===== src/rtl/demux_router.sv =====
// demux_router
//   Sequential 1-to-NOUT demultiplexer. A single valid/ready word stream,
//   tagged with a 2-bit destination select, is steered into one of NOUT
//   per-channel 2-entry FIFOs. A stalled channel blocks only the words
//   addressed to it. Words addressed to a non-existent channel
//   (in_sel >= NOUT) are accepted, discarded and reported on drop.
//
// Parameters
//   WIDTH      data word width (default 16)
//   NOUT       number of output channels, 1..4 (default 4)
//
// Ports
//   clk        rising-edge clock
//   rst_n      asynchronous active-low reset
//   in_valid   producer offers a word
//   in_ready   word is accepted this cycle (depends on in_sel and
//              registered occupancy only; no path from out_ready)
//   in_data    offered word
//   in_sel     destination channel index
//   out_valid  bit k: channel k head word is valid
//   out_ready  bit k: consumer k takes the head word
//   out_data   channel k head word at [k*WIDTH +: WIDTH]
//   drop       one-cycle pulse after a word addressed to in_sel >= NOUT
//              was consumed
//   out_count  per-channel saturating 16-bit delivered-word counters,
//              [k*16 +: 16]; present only when DEMUX_ROUTER_COUNT_EN is
//              defined
//
// Build option
//   DEMUX_ROUTER_COUNT_EN  adds the per-channel pop counters and out_count.

module demux_router #(
  parameter int WIDTH = 16,
  parameter int NOUT  = 4
) (
  input  logic                    clk,
  input  logic                    rst_n,
  input  logic                    in_valid,
  output logic                    in_ready,
  input  logic [WIDTH-1:0]        in_data,
  input  logic [1:0]              in_sel,
  output logic [NOUT-1:0]         out_valid,
  input  logic [NOUT-1:0]         out_ready,
  output logic [NOUT*WIDTH-1:0]   out_data,
  output logic                    drop
`ifdef DEMUX_ROUTER_COUNT_EN
  ,
  output logic [NOUT*16-1:0]      out_count
`endif
);

  // Channel count widened by one bit so in_sel can be compared against 4.
  localparam logic [2:0] NOUT_W = 3'(NOUT);

  logic [1:0] occ_s [NOUT];
  logic       ready_s;
  logic       accept_s;
  logic       discard_s;
  logic       drop_r;

  // A word for a non-existent channel is always accepted and thrown away.
  assign discard_s = in_valid && ({1'b0, in_sel} >= NOUT_W);

  // Ready is high unless the addressed channel is full; unknown selects
  // match no channel and therefore stay ready.
  always_comb begin
    ready_s = 1'b1;
    for (int k = 0; k < NOUT; k++) begin
      if (in_sel == k[1:0]) begin
        ready_s = (occ_s[k] != 2'd2);
      end else begin
        ready_s = ready_s;
      end
    end
  end

  assign in_ready = ready_s;
  assign accept_s = in_valid && ready_s;

  // Drop pulse register: high for the cycle following each discard.
  always_ff @(posedge clk or negedge rst_n) begin
    if (!rst_n) begin
      drop_r <= 1'b0;
    end else begin
      drop_r <= discard_s;
    end
  end

  assign drop = drop_r;

  for (genvar k = 0; k < NOUT; k++) begin : g_ch
    localparam logic [1:0] CH = 2'(k);

    logic [WIDTH-1:0] ent0_r;
    logic [WIDTH-1:0] ent1_r;
    logic             wptr_r;
    logic             rptr_r;
    logic [1:0]       occ_r;
    logic             push_s;
    logic             pop_s;

    assign push_s = accept_s && (in_sel == CH);
    assign pop_s  = (occ_r != 2'd0) && out_ready[k];

    // Channel FIFO: two entries, toggling pointers, occupancy 0..2.
    // Push and pop together leave occupancy unchanged.
    always_ff @(posedge clk or negedge rst_n) begin
      if (!rst_n) begin
        ent0_r <= {WIDTH{1'b0}};
        ent1_r <= {WIDTH{1'b0}};
        wptr_r <= 1'b0;
        rptr_r <= 1'b0;
        occ_r  <= 2'd0;
      end else begin
        if (push_s) begin
          if (wptr_r) begin
            ent1_r <= in_data;
          end else begin
            ent0_r <= in_data;
          end
          wptr_r <= ~wptr_r;
        end
        if (pop_s) begin
          rptr_r <= ~rptr_r;
        end
        case ({push_s, pop_s})
          2'b10:   occ_r <= occ_r + 2'd1;
          2'b01:   occ_r <= occ_r - 2'd1;
          default: occ_r <= occ_r;
        endcase
      end
    end

    assign occ_s[k]                     = occ_r;
    assign out_valid[k]                 = (occ_r != 2'd0);
    assign out_data[k*WIDTH +: WIDTH]   = rptr_r ? ent1_r : ent0_r;

`ifdef DEMUX_ROUTER_COUNT_EN
    logic [15:0] cnt_r;

    // Delivered-word counter, saturating at all ones.
    always_ff @(posedge clk or negedge rst_n) begin
      if (!rst_n) begin
        cnt_r <= 16'd0;
      end else if (pop_s && (cnt_r != 16'hFFFF)) begin
        cnt_r <= cnt_r + 16'd1;
      end else begin
        cnt_r <= cnt_r;
      end
    end

    assign out_count[k*16 +: 16] = cnt_r;
`endif
  end

endmodule


===== config.mk =====
export PLATFORM = asap7
export DESIGN_NAME = demux_router
export DESIGN_NICKNAME = d
export VERILOG_FILES = /design/src/rtl/demux_router.sv
export SDC_FILE = /design/constraint.sdc
export NUM_CORES = 1
export LEC_CHECK = 0
export BUFFER_PORTS_ARGS = -buffer_cell BUFx2_ASAP7_75t_R
export CAP_MARGIN = 5
export CORE_MARGIN = 1.5
export CORE_UTILIZATION = 45
export CORNER = BC
export DETAILED_ROUTE_END_ITERATION = 8
export HOLD_SLACK_MARGIN = 2.0
export PLACE_DENSITY = 0.73
export RECOVER_POWER = 100
export SLEW_MARGIN = 20
export SYNTH_ARGS = -nofsm -noshare
export SYNTH_HDL_FRONTEND = slang
export SYNTH_SLANG_ARGS = --single-unit

===== constraint.sdc =====
# times in ps, capacitances in fF
create_clock -name clk -period 160 [get_ports clk]
set_input_delay 32 -clock clk [delete_from_list [all_inputs] [get_ports clk]]
set_output_delay 32 -clock clk [all_outputs]
set_load 1 [all_outputs]

Word-level counts from Yosys, hierarchy flattened
Cells that the tools add are included.
{"block": "totals", "ff_bits": 144, "inputBits": 25, "output_inout_bits": 70}
{"block": "op_classes", "n_addsub": 8, "n_eq_ne": 15, "mux": 12, "bitwise_logic": 8, "n_reduce_logical": 26}
{"operator": "16-bit 2-to-1 mux", "count": 4}
{"operator": "2-bit one-hot mux with 2 select lines", "count": 4}
{"operator": "2-bit AND reduction", "count": 8}
{"operator": "2-bit nonzero test", "count": 8}
{"operator": "2-bit equality test, second input constant", "count": 6}
{"operator": "2-bit by 1-bit equality test with 1-bit output, second input constant", "count": 5}
{"operator": "1-bit logical AND", "count": 9}
{"operator": "2-bit by 1-bit adder with 2-bit output, second input constant", "count": 4}
{"operator": "2-bit inequality test, second input constant", "count": 4}
{"operator": "1-bit NOT", "count": 8}
{"operator": "2-bit by 1-bit subtractor with 2-bit output, second input constant", "count": 4}
{"operator": "1-bit 2-to-1 mux", "count": 4}
{"operator": "2-bit logical NOT", "count": 1}

Logic depth before layout (Yosys ltp)
{"block": "depth", "depth_word": 9, "ltp_mapped": 7, "depth_no_buf": 4}

Worst setup path after synthesis
No wires, ideal clock.
{"block": "synth_path", "path_kind": "reg-to-reg", "start": "register g_ch[3].wptr_r", "end": "register g_ch[3].ent0_r[10]", "setup_time_ps": 14.8, "arrival_ps": 155.7, "setup_slack_ps": -10.4, "stages_incl_launch_ff": 8, "n_path_buf": 3, "synth_period_minus_slack_ps": 170.4, "path_cell_list": "DFFASRHQNx1 BUFx3 AND2x2 OA211x2 BUFx3 BUFx4f NOR2x1 AO21x1"}
{"block": "synth_between", "elab_chain_cells": 2}
{"item": "from (decl)", "line_no": "96", "text": "logic wptr_r;"}
{"item": "from (signal assigned)", "line_no": "121", "text": "wptr_r <= ~wptr_r;"}
{"item": "1-bit NOT"}
{"item": "2-bit AND reduction (no line)"}
{"item": "to (signal assigned)", "line_no": "109", "text": "ent0_r <= {WIDTH{1'b0}};"}
{"item": "to (signal assigned)", "line_no": "119", "text": "ent0_r <= in_data;"}
{"item": "to (decl)", "line_no": "94", "text": "logic [WIDTH-1:0] ent0_r;"}
Every way passes these cells.
A chain may end at the register's enable or synchronous reset.

Final worst setup path
{"block": "layout_path", "start": "register g_ch[1].rptr_r", "end": "output out_data[27]"}
{"block": "layout_between", "elab_chain_cells": 1}
{"item": "from (decl)", "line_no": "97", "text": "logic rptr_r;"}
{"item": "from (signal assigned)", "line_no": "124", "text": "rptr_r <= ~rptr_r;"}
{"item": "16-bit 2-to-1 mux", "line_no": "136", "text": "assign out_data[k*WIDTH +: WIDTH] = rptr_r ? ent1_r : ent0_r;"}
{"item": "to (decl)", "line_no": "44", "text": "output logic [NOUT*WIDTH-1:0] out_data,"}
Every way passes these cells.

==> key figures <==
CTS
  – Latest clock arrival within the worst-skew pair: around 62 ps
  – Clock sinks: about 140
  – CTS buffer count: 17
  – Clock Tree Buf Depth: 2
  – CTS tree: built
  – H-tree depth: 4
  – Clock Pin Slew Worst Setup and Hold Paths: approximately 13 ps
  – Root Buffer: BUFx4

Detailed routing
  – DRC viols: 0
  – Vias/cell: 6.97
  – Number of DRC markers in iteration 0: just over 200
  – Via count: between 8000 and 9000
  – First drt pass iteration count: 4
  – Routed Antenna Nets: 0
  – Final wirelength: 2.74 mm
  – Wire per inst: 2.22 um

Placed design
  – IO Port Bufs: a little over 90
  – GPL Wtd Cong: between 0.5 and 0.6
  – DP Wirelength: roughly 1.7 mm
  – Cell Area, Placed: about 130 um^2

Cells and area
  – Area growth syn-to-layout: 31.2%
  – Share of cells above drive strength 1: 0.432
  – Storage cell area: about 55 um^2
  – Fin area: ~140 um^2
  – Number of fill cells: roughly 1200
  – Antenna diode count: 0
  – Fin nets: around 1100
  – Multi-input logic area: about 48 um^2

Timing
  – Final period util: 1.37
  – Worst Tran Pin Value: between 100 and 150 ps
  – Endpoints failing hold: 0
  – Min Tclk post-route: approximately 220 ps
  – Max-slew violations: 0
  – TNS Setup: -5123 ps
  – Max-slew headroom: 0.670
  – Final Skew: 3.78 ps
  – RSZ-0062 raised after global routing: true
  – Setup slack after layout: -59.6 ps
  – Max Fclk: 4550 MHz
  – Setup Viol. Count Final: 197

Global route
  – Remaining Overflow, GRT: 0
  – Global-route usage over all layers: 0.0874
  – First-pass GRT wire length: 3.84 mm
  – Largest net degree at the start of global routing: 34
  – Number of global-route vias before repair: around 7400

Synthesis
  – Mapped Cells: 777
  – Yosys cell types: 35
  – Flops & latches, synth: between 100 and 150
  – Synth Warn #: 1
  – Mapped Area: between 100 and 150 um^2
  – Ys flop type: DFFASRHQNx1
  – Sequential cell area fraction in the yosys report: 0.496
  – FFs w/ async S/R, synth: 1.00
  – Mean post-synth cell area: ~0.14 um^2

Pwr
  – LEAKAGE: 0.0788 uW
  – Pwr per Cell Area: about 56000 nW/um^2
  – Worst-case vdd ir drop: 15.1 mV
  – Total power: between 8000 and 9000 uW

Worst hold path
  – Worst Hold Class: input port to flip-flop

Worst setup path
  – Worst path slowest cell: DFFASRHQNx1
  – Worst EP arrival: 188 ps
  – Crit path buffers/inverters: 3
  – Crit-path cells: BUFx3, BUFx12f, OA21x2, BUFx3
  – Crit path launch type: flip-flop
  – Crit path required time: 128 ps
  – CP Max Fanout: 8
  – Crit Path Category: flip-flop to output pin
  – CP delay by family, top: flip-flops
  – CP endpoint kind: output pin
  – Most frequent CP cell: BUFx3
  – Slowest Stage Delay on Critical Path: between 50 and 60 ps

Floorplanning
  – Die Y: approximately 19 um
  – Ports: 95
  – Core area: between 200 and 250 um^2
  – # rows: 57
  – DIE AREA: about 350 um^2
  – Die Wd: 18.6 um
  – Initial Util: 0.458

Outcome
  – Violated checks: setup timing
  – Status: finished with violations

Run
  – Max Cap Viol: 0
-- report_power, final --
part           internal [uW]  switching [uW]  total, uW
sequential              2260             497       2750
combinational           2250            1660       3910
clock                    788             575       1360
-- metrics by stage --
step | utilization | instances | setup slack, ps | hold slack (ps)
floorplan | - | 920 | -2.82 | 15.1
global placement | 0.533 | 1124 | -8.75 | 40.6
detailed placement | 0.533 | 1124 | -10.2 | 41.1
CTS | 0.573 | 1196 | -55.0 | 3.30
global route | 0.601 | 1230 | -66.0 | 4.58
finish | 0.601 | 1230 | -59.6 | 5.75
-- path summary, 6_finish.rpt --
kind                                                     from                             end  slack, ps  cells after the start
min in group asynchronous                               rst_n  g_ch[0].ent1_r[14]$_DFFE_PN0P_         13                      3
max in group asynchronous                               rst_n    g_ch[0].occ_r[1]$_DFFE_PN0P_        102                      3
worst max-delay path               g_ch[1].rptr_r$_DFFE_PN0P_                    out_data[27]        -60                      4
worst max register to register   g_ch[2].occ_r[0]$_DFFE_PN0P_   g_ch[2].ent0_r[7]$_DFFE_PN0P_        -25                      7
worst min register to register  g_ch[2].ent1_r[5]$_DFFE_PN0P_   g_ch[2].ent1_r[5]$_DFFE_PN0P_         48                      2
worst min-delay path                             out_ready[2]    g_ch[2].occ_r[1]$_DFFE_PN0P_          6                      4
-- cell usage in the layout (no fill, tap or decap), types with 8 or more instances in the layout --
master,count
AND2x2,8
AND3x1,19
AND4x1,18
AO21x1,63
AOI21x1,16
BUFx10,18
BUFx2,91
BUFx3,80
BUFx6f,42
DFFASRHQNx1,144
INVx1,106
NAND2x1,56
NAND2x2,35
NOR2x1,8
NOR2x2,15
OA21x2,132
OR3x1,37
OR4x1,17
TIEHIx1,144
XNOR2x2,8
-- sequential cells by signal, summed over array words and instances, names as in the netlist --
name,cells
g_ch.ent0_r,64
g_ch.ent1_r,64
g_ch.occ_r,8
g_ch.rptr_r,4
g_ch.wptr_r,4
-- synthesized netlist by cell type (8+ instances only) --
cell	number	area, um^2
AND4x1	18	1.84
INVx1	112	4.90
DFFASRHQNx1	144	54.6
OR4x1	17	1.74
NOR2x1	19	1.66
BUFx3	15	1.31
OA21x2	132	13.5
AND3x1	19	1.66
AO21x1	63	5.51
NAND2x1	89	7.79
OR3x1	38	3.32
AND2x2	10	0.875
XNOR2x2	8	1.28
AOI21x1	16	1.87
BUFx2	37	2.70
-- metal layers --
layer,vias up,GRT usage,wire [um]
M7,-,0,0
M6,0,0,0
M5,0,0.0244,83
M4,91,0.0216,328
M3,664,0.182,1400
M2,4765,0.199,922
M1,3056,-,-
-- logic make-up (layout without fill, tap and decap cells) --
group / count (synthesis) / count (layout) / share of synthesized area
AND/OR/NAND/NOR: 218 / 222 / 0.181
XOR/XNOR: 11 / 11 / 0.0160
buffers and inverters: 172 / 364 / 0.0917
flip-flops: 144 / 144 / 0.496
AO/OA/AOI/OAI: 230 / 230 / 0.214
other: 2 / 145 / 0.000795
-- worst register-to-register path, stage by stage, from the launching register on --
cell and delay [ps]:
DFFASRHQNx1 45, BUFx2 21, BUFx6f 14, INVx2 4, OA211x2 33, BUFx6f 20, AND3x1 19, AO21x1 13
-- layout make-up --
class	count	share of cell area
Sequential cell	144	0.378
Multi-Input combinational cell	463	0.336
Timing Repair Buffer	220	0.148
Tie cell	145	0.0440
Inverter	112	0.0346
Clock buffer	22	0.0299
Tap cell	114	0.0230
Clock inverter	10	0.00606
-- what timing repair did --
item,CTS,global route
hold buffers,21,0
pin swaps,35,47
setup buffers,18,12
endpoints found under the hold margin,71,0
endpoints found under the setup margin,87,196
resized for setup,38,113
cloned,2,24
Note: power is estimated with default switching activity, not from simulation.
